**src/rtl/gpc231_4_accum_ctrl_pkg.sv**
```systemverilog
// Shared types and constants for the gpc231_4 accumulate controller.
// Holds the controller state encoding and the counter's port geometry.
package gpc_pkg;

  localparam int GPC231_IN_W    = 6;
  localparam int GPC231_OUT_W   = 4;
  localparam int GPC231_MAX_SUM = 15;

  typedef enum logic [1:0] {
    ACCUM,
    DRAIN,
    OUTPUT
  } state_e;

endpackage

```
**src/rtl/gpc231_4_accum_ctrl_if.sv**
```systemverilog
// Beat-in / result-out handshake bundle of the accumulate controller.
// The master is the beat source and result consumer; the slave is the controller.
interface gpc231_4_accum_ctrl_if #(
  parameter int ACC_W = 8,
  parameter int CNT_W = 8
);

  logic             in_valid;
  logic             in_ready;
  logic             in_last;
  logic             src0;
  logic [2:0]       src1;
  logic [1:0]       src2;
  logic             out_valid;
  logic             out_ready;
  logic [ACC_W-1:0] out_data;
  logic [CNT_W-1:0] out_count;
  logic             out_ovf;

  modport master (
    output in_valid, in_last, src0, src1, src2, out_ready,
    input  in_ready, out_valid, out_data, out_count, out_ovf
  );

  modport slave (
    input  in_valid, in_last, src0, src1, src2, out_ready,
    output in_ready, out_valid, out_data, out_count, out_ovf
  );

endinterface

```
**src/rtl/gpc231_4_accum_ctrl_gpc.sv**
```systemverilog
// gpc231_4 generalized parallel counter: one weight-1, three weight-2 and
// two weight-4 bits compressed into a 4-bit sum (0..15).
module gpc231_4
  import gpc_pkg::*;
(
  input  logic                    src0,
  input  logic [2:0]              src1,
  input  logic [1:0]              src2,
  output logic [GPC231_OUT_W-1:0] dst
);

  logic [1:0] pc1;
  logic [1:0] pc2;

  assign pc1 = {1'b0, src1[0]} + {1'b0, src1[1]} + {1'b0, src1[2]};
  assign pc2 = {1'b0, src2[0]} + {1'b0, src2[1]};
  assign dst = {3'b000, src0} + {1'b0, pc1, 1'b0} + {pc2, 2'b00};

endmodule

```
**src/rtl/gpc231_4_accum_ctrl.sv**
```systemverilog
// Time-multiplexes one gpc231_4 over a packet of beats: stage 1 registers the
// counter output, stage 2 accumulates, and the FSM hands the total downstream.
module gpc231_4_accum_ctrl
  import gpc_pkg::*;
#(
  parameter int ACC_W = 8,
  parameter int CNT_W = 8
) (
  input  logic                 clk,
  input  logic                 rst,
  gpc231_4_accum_ctrl_if.slave bus
);

  state_e                  state_q, state_d;
  logic                    s1_valid_q, s1_valid_d;
  logic                    s1_last_q, s1_last_d;
  logic [GPC231_OUT_W-1:0] s1_sum_q, s1_sum_d;
  logic [ACC_W-1:0]        acc_q, acc_d;
  logic [CNT_W-1:0]        cnt_q, cnt_d;
  logic                    ovf_q, ovf_d;

  logic [GPC231_OUT_W-1:0] gpc_dst;
  logic [ACC_W:0]          acc_sum;
  logic                    in_ready_c;
  logic                    out_valid_c;
  logic                    accept;
  logic                    consume;

  gpc231_4 u_gpc (
    .src0 (bus.src0),
    .src1 (bus.src1),
    .src2 (bus.src2),
    .dst  (gpc_dst)
  );

  assign accept  = bus.in_valid && in_ready_c;
  assign consume = out_valid_c && bus.out_ready;
  // The extra top bit is the wrap carry that feeds the sticky overflow flag.
  assign acc_sum = {1'b0, acc_q} + (ACC_W + 1)'(s1_sum_q);

  // NOTE: every signal gets its default before the case so no latch is inferred.
  always_comb begin
    state_d     = state_q;
    in_ready_c  = 1'b0;
    out_valid_c = 1'b0;
    case (state_q)
      ACCUM: begin
        in_ready_c = 1'b1;
        if (bus.in_valid && bus.in_last) state_d = DRAIN;
      end
      DRAIN: begin
        if (s1_valid_q && s1_last_q) state_d = OUTPUT;
      end
      OUTPUT: begin
        out_valid_c = 1'b1;
        if (bus.out_ready) state_d = ACCUM;
      end
      default: state_d = ACCUM;
    endcase
  end

  always_comb begin
    s1_valid_d = accept;
    s1_sum_d   = s1_sum_q;
    s1_last_d  = s1_last_q;
    acc_d      = acc_q;
    cnt_d      = cnt_q;
    ovf_d      = ovf_q;
    if (accept) begin
      s1_sum_d  = gpc_dst;
      s1_last_d = bus.in_last;
    end
    if (consume) begin
      acc_d = '0;
      cnt_d = '0;
      ovf_d = 1'b0;
    end else if (s1_valid_q) begin
      acc_d = acc_sum[ACC_W-1:0];
      ovf_d = ovf_q | acc_sum[ACC_W];
      if (cnt_q != '1) cnt_d = cnt_q + CNT_W'(1);
    end
  end

  // NOTE: state uses non-blocking assignments; rst is sampled on the clock edge.
  always_ff @(posedge clk) begin
    if (rst) begin
      state_q    <= ACCUM;
      s1_valid_q <= 1'b0;
      s1_last_q  <= 1'b0;
      s1_sum_q   <= '0;
      acc_q      <= '0;
      cnt_q      <= '0;
      ovf_q      <= 1'b0;
    end else begin
      state_q    <= state_d;
      s1_valid_q <= s1_valid_d;
      s1_last_q  <= s1_last_d;
      s1_sum_q   <= s1_sum_d;
      acc_q      <= acc_d;
      cnt_q      <= cnt_d;
      ovf_q      <= ovf_d;
    end
  end

  assign bus.in_ready  = in_ready_c;
  assign bus.out_valid = out_valid_c;
  assign bus.out_data  = acc_q;
  assign bus.out_count = cnt_q;
  assign bus.out_ovf   = ovf_q;

endmodule

```
**src/flat_wrapper.sv**
```systemverilog
// flat-port wrapper written by rule: the top's interface ports become plain ports
module gpc231_4_accum_ctrl_flat import gpc_pkg::*;
#(
  parameter int ACC_W = 8,
  parameter int CNT_W = 8
)
  (clk, rst, bus_in_valid, bus_in_last, bus_src0, bus_src1, bus_src2, bus_out_ready, bus_in_ready, bus_out_valid, bus_out_data, bus_out_count, bus_out_ovf);
  gpc231_4_accum_ctrl_if #(.ACC_W(ACC_W), .CNT_W(CNT_W)) bus_i ();
  input  logic clk;
  input  logic rst;
  input wire logic [$bits(bus_i.in_valid)-1:0] bus_in_valid;
  input wire logic [$bits(bus_i.in_last)-1:0] bus_in_last;
  input wire logic [$bits(bus_i.src0)-1:0] bus_src0;
  input wire logic [$bits(bus_i.src1)-1:0] bus_src1;
  input wire logic [$bits(bus_i.src2)-1:0] bus_src2;
  input wire logic [$bits(bus_i.out_ready)-1:0] bus_out_ready;
  output wire logic [$bits(bus_i.in_ready)-1:0] bus_in_ready;
  output wire logic [$bits(bus_i.out_valid)-1:0] bus_out_valid;
  output wire logic [$bits(bus_i.out_data)-1:0] bus_out_data;
  output wire logic [$bits(bus_i.out_count)-1:0] bus_out_count;
  output wire logic [$bits(bus_i.out_ovf)-1:0] bus_out_ovf;
  assign bus_i.in_valid = bus_in_valid;
  assign bus_i.in_last = bus_in_last;
  assign bus_i.src0 = bus_src0;
  assign bus_i.src1 = bus_src1;
  assign bus_i.src2 = bus_src2;
  assign bus_i.out_ready = bus_out_ready;
  assign bus_in_ready = bus_i.in_ready;
  assign bus_out_valid = bus_i.out_valid;
  assign bus_out_data = bus_i.out_data;
  assign bus_out_count = bus_i.out_count;
  assign bus_out_ovf = bus_i.out_ovf;
  gpc231_4_accum_ctrl #(.ACC_W(ACC_W), .CNT_W(CNT_W)) u_core (.clk(clk), .rst(rst), .bus(bus_i));
endmodule
```
**config.mk**
```make
export PLATFORM = asap7
export DESIGN_NAME = gpc231_4_accum_ctrl_flat
export DESIGN_NICKNAME = d
export VERILOG_FILES = /design/src/rtl/gpc231_4_accum_ctrl_pkg.sv /design/src/rtl/gpc231_4_accum_ctrl_if.sv /design/src/rtl/gpc231_4_accum_ctrl_gpc.sv /design/src/rtl/gpc231_4_accum_ctrl.sv /design/src/flat_wrapper.sv
export SDC_FILE = /design/constraint.sdc
export NUM_CORES = 1
export LEC_CHECK = 0
export BUFFER_PORTS_ARGS = -buffer_cell BUFx2_ASAP7_75t_R
export CAP_MARGIN = 15
export CORE_AREA = 1 1 7.1 7.3
export CORNER = WC
export DETAILED_ROUTE_END_ITERATION = 7
export DIE_AREA = 0 0 8.1 8.3
export GPL_TIMING_DRIVEN = 0
export PLACE_DENSITY = 0.77
export SLEW_MARGIN = 20
export SYNTH_ARGS = -nofsm -noshare
export SYNTH_HDL_FRONTEND = slang
export SYNTH_HIERARCHICAL = 1
export SYNTH_MINIMUM_KEEP_SIZE = 0
export SYNTH_SLANG_ARGS = --single-unit
export TNS_END_PERCENT = 1
```
**constraint.sdc**
```tcl
# times in ps, capacitances in fF
create_clock -name clk -period 520 [get_ports clk]
set_input_delay 52 -clock clk [delete_from_list [all_inputs] [get_ports clk]]
set_output_delay 52 -clock clk [all_outputs]
set_load 10 [all_outputs]
```
**asap7_excerpts/config.mk**
```make
# Excerpt of asap7/config.mk
# The design's config.mk overrides what is set with ?=.
export DONT_USE_CELLS          = *x1p*_ASAP7* *xp*_ASAP7*
export DONT_USE_CELLS          += SDF* ICG*
export IO_PLACER_H             ?= M4
export IO_PLACER_V             ?= M5
export PLACE_DENSITY ?= 0.60
export MIN_ROUTING_LAYER       ?= M2
export MIN_CLK_ROUTING_LAYER   ?= M4
export MAX_ROUTING_LAYER       ?= M7
```
**asap7_excerpts/tech.lef**
```lef
# Excerpt of asap7/lef/asap7_tech_1x_201209.lef
LAYER M1
  TYPE ROUTING ;
  DIRECTION VERTICAL ;
  PITCH 0.036 ;
  WIDTH 0.018 ;
END M1
LAYER M2
  TYPE ROUTING ;
  DIRECTION HORIZONTAL ;
  WIDTH 0.018 ;
  PITCH 0.045 0.036 ;
END M2
LAYER M3
  TYPE ROUTING ;
  DIRECTION VERTICAL ;
  PITCH 0.036 ;
  WIDTH 0.018 ;
END M3
LAYER M4
  TYPE ROUTING ;
  DIRECTION HORIZONTAL ;
  PITCH 0.048 ;
  WIDTH 0.024 ;
END M4
LAYER M5
  TYPE ROUTING ;
  DIRECTION VERTICAL ;
  PITCH 0.048 ;
  WIDTH 0.024 ;
END M5
LAYER M6
  TYPE ROUTING ;
  DIRECTION HORIZONTAL ;
  PITCH 0.064 ;
  WIDTH 0.032 ;
END M6
LAYER M7
  TYPE ROUTING ;
  DIRECTION VERTICAL ;
  PITCH 0.064 ;
  WIDTH 0.032 ;
  TYPE ROUTING ;
  DIRECTION VERTICAL ;
END M7
# Excerpt of asap7/lef/asap7sc7p5t_28_R_1x_220121a.lef
SITE asap7sc7p5t
  CLASS CORE ;
  SIZE 0.054 BY 0.270 ;
END asap7sc7p5t
```
**asap7_excerpts/setRC.tcl**
```tcl
# Excerpt of asap7/setRC.tcl
# Resistance in kohm and capacitance in fF, per um of wire. Final timing uses extracted values instead.
set_layer_rc -layer M2 -resistance 4.62311E-02 -capacitance 1.84542E-01
set_layer_rc -layer M3 -resistance 3.63251E-02 -capacitance 1.53955E-01
set_layer_rc -layer M4 -resistance 2.03083E-02 -capacitance 1.89434E-01
set_layer_rc -layer M5 -resistance 1.93005E-02 -capacitance 1.71593E-01
set_layer_rc -layer M6 -resistance 1.18619E-02 -capacitance 1.76146E-01
set_layer_rc -layer M7 -resistance 1.25311E-02 -capacitance 1.47030E-01
set_wire_rc -signal -resistance 3.23151E-02 -capacitance 1.73323E-01
set_wire_rc -clock -resistance 5.13971E-02 -capacitance 1.44549E-01
```
**asap7_excerpts/cells.lib**
```liberty
/* Excerpt of the cell library that the flow read, with its values unchanged. Cells: for some kinds
   of gate, the type with the most total area after synthesis of run 1. Some cells of the worst
   setup path after layout of run 1 are included. Delay tables are given for some arcs of that path,
   cut to the rows and columns near its slews and loads. Units and nominal conditions, the same in
   each file, are given once. Other cells, attributes and tables are omitted. */
/* asap7/lib/NLDM/asap7sc7p5t_AO_RVT_SS_nldm_211120.lib.gz */
library (asap7sc7p5t_AO_RVT_SS_nldm_211120) {
  delay_model : table_lookup;
  capacitive_load_unit (1,ff);
  leakage_power_unit : "1pW";
  time_unit : "1ps";
  voltage_unit : "1V";
  nom_temperature : 100;
  nom_voltage : 0.63;
  operating_conditions (PVT_0P63V_100C) {
    process : 1;
    temperature : 100;
    voltage : 0.63;
  }
  lu_table_template (delay_template_7x7_x1) {
    variable_1 : input_net_transition;
    variable_2 : total_output_net_capacitance;
  }
  cell (AO211x2_ASAP7_75t_R) {
    area : 0.23328;
    pin (Y) {
      direction : output;
      function : "(A1 * A2) + (B) + (C)";
      timing () {
        related_pin : "A1";
        timing_sense : positive_unate;
        timing_type : combinational;
        cell_rise (delay_template_7x7_x1) {
          index_1 ("20, 40");
          index_2 ("1.44, 2.88");
          values ( \
            "43.254, 49.429", \
            "50.1375, 56.2058" \
          );
        }
      }
    }
    pin (A1) {
      direction : input;
      capacitance : 0.843544;
    }
    pin (A2) {
      direction : input;
      capacitance : 0.793978;
    }
    pin (B) {
      direction : input;
      capacitance : 0.768002;
    }
    pin (C) {
      direction : input;
      capacitance : 0.807729;
    }
  }
}
/* asap7/lib/NLDM/asap7sc7p5t_INVBUF_RVT_SS_nldm_220122.lib.gz */
library (asap7sc7p5t_INVBUF_RVT_SS_nldm_211120) {
  cell (INVx1_ASAP7_75t_R) {
    area : 0.04374;
    leakage_power () {
      value : 707.158;
    }
    pin (Y) {
      direction : output;
      function : "!A";
    }
    pin (A) {
      direction : input;
      capacitance : 0.578766;
    }
  }
}
/* asap7/lib/NLDM/asap7sc7p5t_OA_RVT_SS_nldm_211120.lib.gz */
library (asap7sc7p5t_OA_RVT_SS_nldm_211120) {
  cell (OA211x2_ASAP7_75t_R) {
    area : 0.11664;
    leakage_power () {
      value : 2244.72;
    }
    pin (Y) {
      direction : output;
      function : "(A1 * B * C) + (A2 * B * C)";
    }
    pin (A1) {
      direction : input;
      capacitance : 0.452518;
    }
    pin (A2) {
      direction : input;
      capacitance : 0.481403;
    }
    pin (B) {
      direction : input;
      capacitance : 0.364942;
    }
    pin (C) {
      direction : input;
      capacitance : 0.375156;
    }
  }
}
/* asap7/lib/NLDM/asap7sc7p5t_SEQ_RVT_SS_nldm_220123.lib */
library (asap7sc7p5t_SEQ_RVT_SS_nldm_220123) {
  lu_table_template (delay_template_7x7) {
    variable_1 : input_net_transition;
    variable_2 : total_output_net_capacitance;
  }
  cell (DFFHQNx1_ASAP7_75t_R) {
    area : 0.2916;
    leakage_power () {
      value : 3148.24;
    }
    pin (QN) {
      direction : output;
      function : "IQN";
      timing () {
        related_pin : "CLK";
        timing_sense : non_unate;
        timing_type : rising_edge;
        cell_rise (delay_template_7x7) {
          index_1 ("20, 40, 80, 160");
          index_2 ("2.88, 5.76");
          values ( \
            "94.5251, 115.641", \
            "101.323, 122.435", \
            "111.686, 132.8", \
            "126.389, 147.51" \
          );
        }
      }
    }
    pin (CLK) {
      direction : input;
      capacitance : 0.446638;
    }
    pin (D) {
      direction : input;
      capacitance : 0.524726;
    }
    ff (IQN,IQNN) {
      clocked_on : "CLK";
      next_state : "!D";
    }
  }
}
/* asap7/lib/NLDM/asap7sc7p5t_SIMPLE_RVT_SS_nldm_211120.lib.gz */
library (asap7sc7p5t_SIMPLE_RVT_SS_nldm_211120) {
  lu_table_template (delay_template_7x7_x1) {
    variable_1 : input_net_transition;
    variable_2 : total_output_net_capacitance;
  }
  cell (AND3x1_ASAP7_75t_R) {
    area : 0.08748;
    pin (Y) {
      direction : output;
      function : "(A * B * C)";
      timing () {
        related_pin : "B";
        timing_sense : positive_unate;
        timing_type : combinational;
        cell_rise (delay_template_7x7_x1) {
          index_1 ("10, 20, 40");
          index_2 ("0.72, 1.44, 2.88");
          values ( \
            "34.9345, 40.8306, 51.0762", \
            "37.3614, 43.2361, 53.491", \
            "42.0792, 47.922, 58.1606" \
          );
        }
      }
    }
    pin (A) {
      direction : input;
      capacitance : 0.548668;
    }
    pin (B) {
      direction : input;
      capacitance : 0.511133;
    }
    pin (C) {
      direction : input;
      capacitance : 0.510343;
    }
  }
  cell (NOR2x1_ASAP7_75t_R) {
    area : 0.08748;
    pin (Y) {
      direction : output;
      function : "(!A * !B)";
      timing () {
        related_pin : "A";
        timing_sense : negative_unate;
        timing_type : combinational;
        cell_fall (delay_template_7x7_x1) {
          index_1 ("80, 160");
          index_2 ("1.44, 2.88");
          values ( \
            "38.8807, 49.1963", \
            "54.0087, 68.5181" \
          );
        }
      }
    }
    pin (A) {
      direction : input;
      capacitance : 0.940205;
    }
    pin (B) {
      direction : input;
      capacitance : 0.955654;
    }
  }
  cell (OR2x2_ASAP7_75t_R) {
    area : 0.08748;
    pin (Y) {
      direction : output;
      function : "(A) + (B)";
      timing () {
        related_pin : "B";
        timing_sense : positive_unate;
        timing_type : combinational;
        cell_rise (delay_template_7x7_x1) {
          index_1 ("20, 40");
          index_2 ("1.44, 2.88, 5.76");
          values ( \
            "30.8943, 36.2329, 45.9611", \
            "37.8395, 43.1584, 52.8576" \
          );
        }
      }
    }
    pin (A) {
      direction : input;
      capacitance : 0.473034;
    }
    pin (B) {
      direction : input;
      capacitance : 0.486821;
    }
  }
}
```
# ---- Word level (Yosys, flattened, before mapping)
# Cells that the tools add are included.
dict set report classes {
  addsub 7
  eq_ne 6
  n_mux 6
  n_bitwise 1
  reduce_logical 8
}
# operator n
set ops {}
lappend ops {{adder 8 x 4 -> 9 bit} 1}
lappend ops {{adder 8 x 1 -> 8 bit (second input constant)} 1}
lappend ops {{!= test 8 bit (second input constant)} 1}
lappend ops {{2-to-1 mux 2 bit} 3}
lappend ops {{case mux 2 bit (3 select lines)} 1}
lappend ops {{adder 1 x 1 -> 2 bit} 2}
lappend ops {{adder 1 x 3 -> 4 bit} 1}
lappend ops {{adder 4 bit} 1}
lappend ops {{logical AND 1 bit} 4}
lappend ops {{!= test 2 x 1 -> 1 bit (second input constant)} 2}
lappend ops {{AND reduction 3 bit} 1}
lappend ops {{adder 2 x 1 -> 2 bit} 1}
lappend ops {{== test 2 x 1 -> 1 bit (second input constant)} 1}
lappend ops {{== test 2 bit (second input constant)} 1}
lappend ops {{logical NOT 2 bit} 1}
lappend ops {{2-to-1 mux 1 bit} 2}
lappend ops {{!= test 2 bit (second input constant)} 1}
lappend ops {{AND reduction 2 bit} 1}
lappend ops {{OR reduction 2 bit} 1}
lappend ops {{OR 1 bit} 1}
dict set report totals {
  register_bits 25
  output_inout_bits 19
}

# ---- Longest topological paths before layout
# Gate-level depths: netlist of run 1.
dict set report logic_depth {
  depth_word 4
  mapped_depth 8
  depth_no_buf 7
}

# ---- Modules after synthesis
# Netlist of run 1, hierarchy kept.
# module instances cells_each area_per_inst_um2
set by_module_without_submodules {}
lappend by_module_without_submodules {gpc231_4_accum_ctrl 1 148 18.706}
lappend by_module_without_submodules {gpc231_4 1 7 0.773}

# ---- Worst setup path after synthesis of run 1
# No wires, ideal clock.
dict set report synth_path {
  path_kind {register to register}
  start {register u_core.acc_q[1], in the netlist u_core/bus.out_data[1]}
  end {register u_core.ovf_q, in the netlist u_core/bus.out_ovf}
  t_arrival_ps 434.1
  path_slack_ps 55.9
  path_stages_with_launch 8
  n_path_buf 0
  path_cell_list {DFFHQNx1 -> INVx1 -> FAx1 -> AO21x1 -> AO211x2 -> OR2x2 -> OR3x1 -> AOI21x1}
}
dict set report synth_via {
  elab_chain_cells 2
}
# item line
set synth_rtl {}
lappend synth_rtl {{start, declared} gpc231_4_accum_ctrl.sv:18} ;# logic [ACC_W-1:0] acc_q, acc_d;
lappend synth_rtl {{start signal, assigned} gpc231_4_accum_ctrl.sv:91} ;# acc_q <= '0;
lappend synth_rtl {{start signal, assigned} gpc231_4_accum_ctrl.sv:99} ;# acc_q <= acc_d;
lappend synth_rtl {{adder 8 x 4 -> 9 bit} gpc231_4_accum_ctrl.sv:39} ;# assign acc_sum = {1'b0, acc_q} + (ACC_W + 1)'(s1_sum_q);
lappend synth_rtl {{OR 1 bit} gpc231_4_accum_ctrl.sv:79} ;# ovf_d = ovf_q | acc_sum[ACC_W];
lappend synth_rtl {{end signal, assigned} gpc231_4_accum_ctrl.sv:101} ;# ovf_q <= ovf_d;
lappend synth_rtl {{end, declared} gpc231_4_accum_ctrl.sv:20} ;# logic ovf_q, ovf_d;
# No other way between the ends.
# A chain may end at the register's enable or synchronous reset.

# ---- Worst setup path after layout of run 1
dict set report layout_path {
  start {register u_core.acc_q[0], in the netlist u_core/bus.out_data[0]}
  end {register u_core.acc_q[7], in the netlist u_core/bus.out_data[7]}
}
dict set report layout_via {
  elab_chain_cells 1
}
# item line
set layout_rtl {}
lappend layout_rtl {{adder 8 x 4 -> 9 bit} gpc231_4_accum_ctrl.sv:39}
# No other way between the ends.

# ---- The excerpt's cells in the synthesized netlist of run 1
# cell_type n area_um2
set synth_cells_by_type {}
lappend synth_cells_by_type {DFFHQNx1 25 7.290}
lappend synth_cells_by_type {OA211x2 10 1.166}
lappend synth_cells_by_type {INVx1 23 1.006}
lappend synth_cells_by_type {AND3x1 11 0.962}
lappend synth_cells_by_type {AO211x2 1 0.233}
lappend synth_cells_by_type {NOR2x1 2 0.175}
lappend synth_cells_by_type {OR2x2 2 0.175}
lappend synth_cells_by_type {{types not in the excerpt (21)} 81 8.471}
lappend synth_cells_by_type {{all cells} 155 19.479}

# ---- Cell delays on the worst setup path of the routed design of run 1
# Loads are pin plus wire capacitance. Wire resistance can move a delay away from a plain table lookup.
dict set report layout_launch {
  path_kind {register to register}
  launch_clk_at_ps 74.4
}
# cell_type arc edges wire_delay_in_ps input_transition_ps fanout output_load_fF arc_delay_ps
set layout_path_arcs {}
lappend layout_path_arcs {DFFHQNx1 {CLK to QN} {rise to rise} 0.0 67.1 6 4.93 123.1}
lappend layout_path_arcs {NOR2x1 {A to Y} {rise to fall} 0.2 89.2 1 1.49 41.0}
lappend layout_path_arcs {FAx1 {CI to CON} {fall to rise} 0.1 39.9 2 1.69 50.8}
lappend layout_path_arcs {AO21x1 {B to Y} {rise to rise} 0.2 79.7 2 1.46 43.7}
lappend layout_path_arcs {AO211x2 {A1 to Y} {rise to rise} 0.1 27.8 3 2.12 48.8}
lappend layout_path_arcs {OR2x2 {B to Y} {rise to rise} 0.1 25.6 5 3.97 41.6}
lappend layout_path_arcs {OR3x1 {C to Y} {rise to rise} 0.5 36.0 2 1.63 36.9}
lappend layout_path_arcs {AND3x1 {B to Y} {rise to rise} 0.1 29.7 1 0.72 39.6}
dict set report layout_path_end {
  t_arrival_ps 501.3
  required_time_ps 576.5
  path_slack_ps 75.2
}

==> metrics.md, run 1 <==
| Metric | Value |
|---|---|
| Final Slew Violations | 0 |
| RSZ-0062 raised after global routing | false |
| DRT iter0 DRCs | 24 |
| Final setup viols | 0 |
| TritonRoute pass-1 iters | 2 |
| Vias per cell | 5.68 |
| Top cells by area, synth | DFFHQNx1, OA211x2, INVx1 |
| CTS root buffer | BUFx2 |
| Ports | 30 |
| Drt total wl | 319 um |
| Switching Share | 0.257 |
| Crit path to | u_core/bus.out_data[7] |
| Synth area leader | DFFHQNx1 |
| Filler instances | 203 |
| Sequential element share of the synthesized area | 0.374 |
| Worst skew pair latency | 76 ps |
| Min Tclk post-route | 445 ps |
| DIE HEIGHT | 8.30 um |
| Register-to-Register Path Depth | 7 |
| Port Buffer Count | 28 |
| Status | complete, no violations |
| Hold Vio Cnt, Final | 0 |
| Clock share of power | 0.334 |
| Slew @ Worst Pin | 98.7 ps |
| HPWL Detailed | 266 um |
| CTS Buffer Depth | 2 |
| Post-Synthesis Net Count | 169 |
| GP Congestion | 0.487 |
| Antenna Cells | 0 |
| Dpl ws | 81.4 ps |
| CTS resizes | 0 |
| FMAX | 2250 MHz |
| Area of the core | 37.6 um^2 |
| Share of cells above drive strength 1 | 0.444 |
| Cells after Synth | 155 |
| Synth Register Bits | 25 |
| Post-synth top area share | 0.374 |
| Synthesis-to-finish area growth | 21.5% |
| Synth Cell Area | 19.5 um^2 |
| Dpl cells | 229 |
| Crit path from | u_core/bus.out_data[0] |
| Die area | 67.2 um^2 |
| Grt ovf | 0 |
| Die Span X | 8.10 um |
| Via count | 1334 |
| Count leader, synth | DFFHQNx1 |
| Worst R2R Setup Slack | 75 ps |
| P per Cell Area | 4290 nW/um^2 |
| Initial Util | 0.519 |
| GRT Overall Usage | 0.0630 |
| Drt wl/cell | 1.36 um |
| Finished Layout Cells | 235 |
| Critical path class | flip-flop to flip-flop |
| Cts bufs inserted | 3 |
| Final ANT Viol Nets | 0 |
| Clk_skew | 9.15 ps |
| Int Pwr | 75.2 uW |
| Fin nets | 204 |
| Max VDD drop | 0.00186 V |
| H-tree levels | 1 |
| RR Endpoint | u_core/bus.out_data[7] |
| Asr flop ratio synth | 0 |
| Clk pin slew, worst setup/hold paths | 71 ps |
| Fin crit share | 0.855 |
| Setup ws final | 75.2 ps |
| P_sw | 26.1 uW |
| Sum Neg Setup Slack | 0 ps |
| Commonest cells in the synthesized netlist | DFFHQNx1, INVx1, BUFx2 |
| Residual DRC count | 0 |
| Arr. time, crit path | 501 ps |
| Critical-path maximum fanout | 6 |
| Max Cap Viol | 0 |
| CTS tree | built |
| Distinct cells, synth | 28 |
| Cell Rows | 23 |
| Crit start category | flip-flop |
| Num Clock Sinks | 25 |
| Yosys warning count | 34 |
| Number of global-route vias before repair | 1350 |
| RR Startpoint | u_core/bus.out_data[0] |
| Leakage | 309 nW |
| Syn avg cell area | 0.126 um^2 |
| Req. time, crit path | 576 ps |
| Seq pwr share | 0.476 |
| Worst hold path class | primary input to flip-flop |
| Largest net degree at the start of global routing | 16 |
| Comb power frac | 0.190 |
| Top FF cell, synth | DFFHQNx1 |
| Setup crit end kind | flip-flop |
| First-pass GRT wire length | 551 um |
| Max_slew headroom | 0.692 |
-- timing repair --
action	CTS	global route
setup buffers	0	0
hold buffers	2	0
hold endpoints to repair	2	0
-- worst max-delay path: stages, from the launching register on --
cell	delay, ps
DFFHQNx1	123
NOR2x1	41
FAx1	51
AO21x1	44
AO211x2	49
OR2x2	42
OR3x1	37
AND3x1	40
-- cell families after synthesis --
family                     Yosys count  share of synthesized area
adders and majority gates            3                     0.0314
and+or+nand+nor                     43                      0.203
xor gates and xnor gates             3                     0.0247
DFF                                 25                      0.374
buffers and inverters               43                      0.134
AOI/OAI and AO/OA                   38                      0.233
-- power by group through the flow --
stage	combinational (mW)	sequential, mW	clock, mW
after floorplan	0.0158	0.0500	0
after global placement	0.0188	0.0501	0
after detailed placement	0.0192	0.0502	0
after CTS	0.0194	0.0484	0.0342
after global routing	0.0202	0.0485	0.0352
final	0.0193	0.0484	0.0339
-- layer usage --
layer,vias to the layer above,GRT usage,wire length (um)
M3,60,0.144,172
M2,695,0.113,109
M4,14,0.0280,27
M1,565,-,-
M5,0,0.0204,10
M7,-,0,0
M6,0,0,0
-- cell usage in the layout, fill, tap and decap left out, drive strengths merged, types with 2 or more instances in the layout --
cell and n:
FA 3, NOR2 2, AND3 11, OR3 7, AOI21 5, AO21 7
OA21 4, OR4 4, AND2 5, OAI21 8, NAND2 10, BUF 50
INV 27, XNOR2 3, OR2 2, OA211 10, DFFHQN 25
-- per-stage QoR --
step,utilization,area (um^2),power (mW),hold slack [ps]
after global routing,0.630,23.7,0.104,1.52
after floorplan,-,19.5,0.0658,43.3
final,0.630,23.7,0.102,4.30
after global placement,0.609,22.9,0.0690,78.2
after CTS,0.630,23.7,0.102,3.64
after detailed placement,0.609,22.9,0.0694,78.5
-- state kept, by name (all words and copies together) (netlist names) --
name	count
u_core/bus.out_count	8
u_core/s1_last_q	1
u_core/s1_sum_q	4
u_core/bus.out_data	8
u_core/s1_valid_q	1
u_core/state_q	2
u_core/bus.out_ovf	1
-- worst min-delay path by stage --
stage | cells past startpoint | slack [ps] | from | end
global route | 3 | 2 | rst | u_core/state_q[1]
finish | 3 | 4 | rst | u_core/state_q[1]
CTS | 3 | 4 | rst | u_core/state_q[1]
floorplan | 1 | 43 | rst | u_core/state_q[1]
detailed placement | 2 | 79 | rst | u_core/state_q[1]
global placement | 2 | 78 | rst | u_core/state_q[1]
-- area by class of cell --
cell class	count	area, um^2	area share
inverter	27	1.30	0.0548
multi-input combinational	87	9.58	0.405
sequential	25	7.29	0.308
tap	46	1.34	0.0567
timing repair buffer	30	2.19	0.0924
buffer	16	1.31	0.0555
clock buffer	4	0.656	0.0277
Note: power is estimated with default switching activity, not from simulation.
==> run 2: changes to the inputs <==
--- a/config.mk
+++ b/config.mk
@@ -7,12 +7,14 @@
 export LEC_CHECK = 0
 export BUFFER_PORTS_ARGS = -buffer_cell BUFx2_ASAP7_75t_R
 export CAP_MARGIN = 15
-export CORE_AREA = 1 1 7.1 7.3
+export CELL_PAD_IN_SITES_DETAIL_PLACEMENT = 0
+export CELL_PAD_IN_SITES_GLOBAL_PLACEMENT = 1
+export CORE_AREA = 1 1 7.9 8.1
 export CORNER = WC
 export DETAILED_ROUTE_END_ITERATION = 7
-export DIE_AREA = 0 0 8.1 8.3
+export DIE_AREA = 0 0 8.9 9.1
 export GPL_TIMING_DRIVEN = 0
-export PLACE_DENSITY = 0.77
+export PLACE_DENSITY = 0.78
 export SLEW_MARGIN = 20
 export SYNTH_ARGS = -nofsm -noshare
 export SYNTH_HDL_FRONTEND = slang
==> constraint.sdc (replaced) <==
# times in ps, capacitances in fF
create_clock -name clk -period 445 [get_ports clk]
set_input_delay 44.5 -clock clk [delete_from_list [all_inputs] [get_ports clk]]
set_output_delay 44.5 -clock clk [all_outputs]
set_load 10 [all_outputs]
==> run 2 against run 1 <==
Against the previous run: global-route usage down 0.98 points; critical path type unchanged; worst hold slack better by 7.7 ps; clock power up 17%; cell count up 5.1%.
==> metrics.md, run 2 (synthesis gave the netlist of run 1 again) <==
| Metric | Value |
|---|---|
| Status | complete, no violations |
| Share of cells above drive strength 1 | 0.467 |
| Initial Util | 0.405 |
| CTS tree | built |
| Grt ovf | 0 |
| DIE HEIGHT | 9.10 um |
| Arr. time, crit path | 481 ps |
| Residual DRC count | 0 |
| DRT iter0 DRCs | 37 |
| Num Clock Sinks | 25 |
| Ports | 30 |
| Largest net degree at the start of global routing | 16 |
| TritonRoute pass-1 iters | 2 |
| Max_slew headroom | 0.694 |
| P per Cell Area | 4910 nW/um^2 |
| Final ANT Viol Nets | 0 |
| Worst hold path class | primary input to flip-flop |
| Sum Neg Setup Slack | 0 ps |
| Vias per cell | 5.40 |
| Max Cap Viol | 0 |
| CTS root buffer | BUFx2 |
| Cell Rows | 26 |
| Number of global-route vias before repair | 1319 |
| HPWL Detailed | 264 um |
| Drt wl/cell | 1.31 um |
| DP Area | 23.1 um^2 |
| Req. time, crit path | 501 ps |
| Synthesis-to-finish area growth | 24.8% |
| M2 wire length | 132 um |
| Final setup viols | 0 |
| Worst skew pair latency | 77 ps |
| Fin crit share | 0.954 |
| Setup crit end kind | flip-flop |
| Port Buffer Count | 28 |
| Most frequent cells in the layout | BUFx2, DFFHQNx1, INVx1 |
| GRT Overall Usage | 0.0532 |
| GP Congestion | 0.513 |
| Commonest non-fill, non-tap cell in the layout | BUFx2 |
| Clk pin slew, worst setup/hold paths | 72 ps |
| Area of the core | 48.1 um^2 |
| Min Tclk post-route | 425 ps |
| Die area | 81.0 um^2 |
| Slew @ Worst Pin | 97.9 ps |
| M3 routed wirelength | 156 um |
| Layout Cell Area excl Fill | 24.3 um^2 |
| Setup ws final | 20.3 ps |
| Fin util | 0.505 |
| Drt total wl | 324 um |
| Crit start category | flip-flop |
| H-tree levels | 1 |
| First-pass GRT wire length | 558 um |
| Max VDD drop | 0.00142 V |
| M4 WL | 24 um |
| Cts bufs inserted | 3 |
| Fin nets | 210 |
| Via count | 1334 |
| Critical-path maximum fanout | 6 |
| CTS Buffer Depth | 2 |
| FMAX | 2350 MHz |
| DR top layer | M5 |
| Dpl ws | 7.66 ps |
| Critical path class | flip-flop to flip-flop |
| Die Span X | 8.90 um |
| RSZ-0062 raised after global routing | false |
| Clk_skew | 9.35 ps |
| Filler instances | 265 |
| Leakage | 319 nW |
| Final Slew Violations | 0 |
| Antenna Cells | 0 |
| Hold Vio Cnt, Final | 0 |
| Final hold slack | 12.0 ps |
[run 2: cell types whose count changed in the layout (fill, tap and decap cells not counted)]
cell,before,now
BUFx3,2,3
INVx2,0,1
INVx1,23,22
BUFx2,45,50
[run 2: per-layer routing]
metal,track usage,vias up
M3,0.109,50
M4,0.0195,14
M2,0.114,693
M5,0.0155,0
M7,0,-
M6,0,0
M1,-,577
[run 2: critical path, stage by stage, from the launching register on]
cell and delay (ps):
DFFHQNx1 87, BUFx3 38, NOR2x1 25, FAx1 46
AO21x1 41, AO211x2 49, OR2x2 43, OR3x1 37
AND3x1 40
[run 2: cell type report]
class	instances	area (um^2)	area share
plain buffers	16	1.33	0.0546
well taps	52	1.52	0.0624
clock buffers	4	0.656	0.0270
multi-input cells	87	9.58	0.394
repair buffers	36	2.62	0.108
inverters	27	1.31	0.0540
flip-flops and latches	25	7.29	0.300
[run 2: final timing paths]
path	endpoint	depth (start not counted)	slack [ps]	start
worst max register to register	u_core/bus.out_data[7]	8	20	u_core/s1_sum_q[0]
worst max-delay path	u_core/bus.out_data[7]	8	20	u_core/s1_sum_q[0]
worst min register to register	u_core/bus.out_ovf	1	77	u_core/bus.out_ovf
worst min-delay path	u_core/bus.out_count[7]	3	12	bus_out_ready
[run 2: metrics by stage]
stage / total power [mW] / cells
6_report: 0.119 / 247
5_1_grt: 0.123 / 247
4_1_cts: 0.120 / 243
3_5_place_dp: 0.0811 / 235
3_3_place_gp: 0.0808 / 235
2_1_floorplan: 0.0769 / 155
[run 2: repair_timing]
| action | CTS | global route |
|---|---|---|
| setup endpoints to repair | 0 | 2 |
| hold endpoints to repair | 2 | 0 |
| hold buffers | 4 | 0 |
| resized for setup | 0 | 1 |
| setup buffers | 0 | 4 |
[run 2: where the power goes]
group | internal (mW) | switching [mW]
registers | 0.0547 | 0.00173
logic | 0.0105 | 0.0124
clock network | 0.0231 | 0.0167
==> run 3: changes to the inputs <==
--- a/config.mk
+++ b/config.mk
@@ -14,11 +14,9 @@
 export DETAILED_ROUTE_END_ITERATION = 7
 export DIE_AREA = 0 0 8.9 9.1
 export GPL_TIMING_DRIVEN = 0
-export PLACE_DENSITY = 0.78
+export PLACE_DENSITY = 0.77
 export SLEW_MARGIN = 20
 export SYNTH_ARGS = -nofsm -noshare
 export SYNTH_HDL_FRONTEND = slang
-export SYNTH_HIERARCHICAL = 1
-export SYNTH_MINIMUM_KEEP_SIZE = 0
 export SYNTH_SLANG_ARGS = --single-unit
 export TNS_END_PERCENT = 1
==> run 3 against run 2 <==
Against the previous run: non-clock buffer count did not move; sequential power rose by 1%; worst hold slack improved by 0.58 ps; total power fell by 1.2%; synthesized area fell by 0.60%; via count rose by 4.3%; critical path depth did not move.
==> metrics.md, run 3 <==
| Metric | Value |
|---|---|
| Final hold slack | 12.6 ps |
| Min Tclk post-route | 432 ps |
| DP Area | 23.0 um^2 |
| Post-synthesis simple-gate area fraction | 0.235 |
| Die area | 81.0 um^2 |
| Drt wl/cell | 1.32 um |
| Yosys warning count | 1 |
| Syn avg cell area | 0.127 um^2 |
| Post-Synthesis Net Count | 167 |
| Clk pin slew, worst setup/hold paths | 73 ps |
| CTS root buffer | BUFx2 |
| Grt ovf | 0 |
| GRT Overall Usage | 0.0533 |
| Die Span X | 8.90 um |
| Port Buffer Count | 29 |
| Cells after Synth | 153 |
| Largest net degree at the start of global routing | 16 |
| Slew @ Worst Pin | 102 ps |
| Via count | 1392 |
| Area of the core | 48.1 um^2 |
| DIE HEIGHT | 9.10 um |
| Cts bufs inserted | 3 |
| First-pass GRT wire length | 554 um |
| Initial Util | 0.402 |
| Most frequent cells in the layout | BUFx2, INVx1, DFFHQNx1 |
| H-tree levels | 1 |
| Max VDD drop | 0.00191 V |
| Arr. time, crit path | 489 ps |
| Antenna Cells | 0 |
| Status | complete, no violations |
| Final ANT Viol Nets | 0 |
| Top FF cell, synth | DFFHQNx1 |
| Ports | 30 |
| FMAX | 2310 MHz |
| Worst skew pair latency | 78 ps |
| Post-synth top area share | 0.377 |
| Total chip power | 118 uW |
| Compound-Gate Fraction of Synth Area | 0.201 |
| Max_slew headroom | 0.681 |
| Setup crit end kind | flip-flop |
| DRT iter0 DRCs | 32 |
| Fin crit share | 0.971 |
| Crit start category | flip-flop |
| Finished Layout Cells | 248 |
| RSZ-0062 raised after global routing | false |
| Fin nets | 211 |
| CTS tree | built |
| Residual DRC count | 0 |
| Sequential element share of the synthesized area | 0.377 |
| Synth area leader | DFFHQNx1 |
| HPWL Detailed | 262 um |
| Adder-Cell Fraction of Synth Area | 0.0316 |
| Layout Cell Area excl Fill | 24.4 um^2 |
| Count leader, synth | INVx1 |
| Clk_skew | 10.6 ps |
| Largest family of logic cells by synthesized area | simple AND/OR/NAND/NOR gates |
| Final Slew Violations | 0 |
| Num Clock Sinks | 25 |
| GP Congestion | 0.523 |
| Req. time, crit path | 502 ps |
| Number of global-route vias before repair | 1319 |
| Worst hold path class | primary input to flip-flop |
| Cell Rows | 26 |
| TritonRoute pass-1 iters | 2 |
| Max Cap Viol | 0 |
| Dpl cells | 234 |
| Share of cells above drive strength 1 | 0.429 |
| Area of the multi-input gates | 9.87 um^2 |
| Vias per cell | 5.61 |
| Critical path class | flip-flop to flip-flop |
| Xor and xnor fraction of the mapped netlist area | 0.0422 |
| Final setup viols | 0 |
| Leakage | 318 nW |
| Critical-path maximum fanout | 3 |
| Synthesis-to-finish area growth | 26.1% |
| Commonest non-fill, non-tap cell in the layout | BUFx2 |
| Asr flop ratio synth | 0 |
| Hold Vio Cnt, Final | 0 |
| P per Cell Area | 4830 nW/um^2 |
| Drt total wl | 327 um |
| Synth Register Bits | 25 |
| Filler instances | 254 |
| Synth Cell Area | 19.4 um^2 |
| CTS Buffer Depth | 2 |
| Top cells by area, synth | DFFHQNx1, INVx1, OA211x2 |
| Commonest cells in the synthesized netlist | INVx1, DFFHQNx1, BUFx2 |
| Distinct cells, synth | 28 |
| Reg area | 7.29 um^2 |
run 3: cell count changes after synthesis, moves of 3 or more:
cell,delta
INVx3,-4
OAI21x1,-3
NOR2x1,+3
INVx1,+4
run 3: metal layers:
metal | track usage | wire length (um) | part of all wire
M2 | 0.114 | 139 | 0.43
M3 | 0.104 | 152 | 0.46
M4 | 0.0231 | 28 | 0.086
M5 | 0.0172 | 7 | 0.021
M6 | 0 | 0 | 0
M7 | 0 | 0 | 0
run 3: power by group:
| group | switching, mW | internal, mW | leakage (nW) |
|---|---|---|---|
| logic | 0.0116 | 0.00931 | 240 |
| clock network | 0.0166 | 0.0231 | 12.7 |
| registers | 0.00227 | 0.0547 | 65.5 |
| total | 0.0305 | 0.0871 | 318 |
run 3: logic make-up after synthesis:
logic type | count (synthesis)
simple gates | 47
buf+inv | 40
compound gates | 33
flops | 25
xor+xnor | 5
fa+ha+maj | 3
run 3: per-stage QoR:
step / util / TNS [ps] / worst slack (ps)
after floorplan: - / -6.36 / -4.26
after global placement: 0.478 / -16.8 / -9.91
after detailed placement: 0.478 / -28.1 / -13.9
after CTS: 0.503 / 0 / 2.06
after global routing: 0.507 / 0 / 0.629
final: 0.507 / 0 / 13.0
run 3: path summary, 6_finish.rpt:
path | start | to | slack, ps | depth (start not counted)
min reg2reg | u_core.bus.out_ovf | u_core.bus.out_ovf | 98 | 2
max reg2reg | u_core.bus.out_data[0] | u_core.bus.out_ovf | 13 | 8
max | u_core.bus.out_data[0] | u_core.bus.out_ovf | 13 | 8
min | bus_in_valid | u_core.s1_valid_q | 13 | 3
run 3: cell type report:
type                            count  share of cell area
Tap cell                           52              0.0621
Buffer                             13              0.0424
Sequential cell                    25               0.299
Inverter                           27              0.0496
Multi-Input combinational cell     88               0.404
Timing Repair Buffer               39               0.116
Clock buffer                        4              0.0269
run 3: worst max-delay path, cell delays in order, from the launching register on:
cell      delay (ps)
DFFHQNx1          87
BUFx3             35
NOR2x1            22
FAx1              41
OA22x2            49
AO221x1           50
OR4x1             69
OA21x2            47
NOR2x2            14
run 3: repair_timing:
item,in CTS,in global routing
pin swaps,3,3
setup endpoints to repair,3,3
gates resized for setup,1,0
setup buffers,3,3
endpoints found under the hold margin,2,0
hold buffers,4,0
cloned,0,0
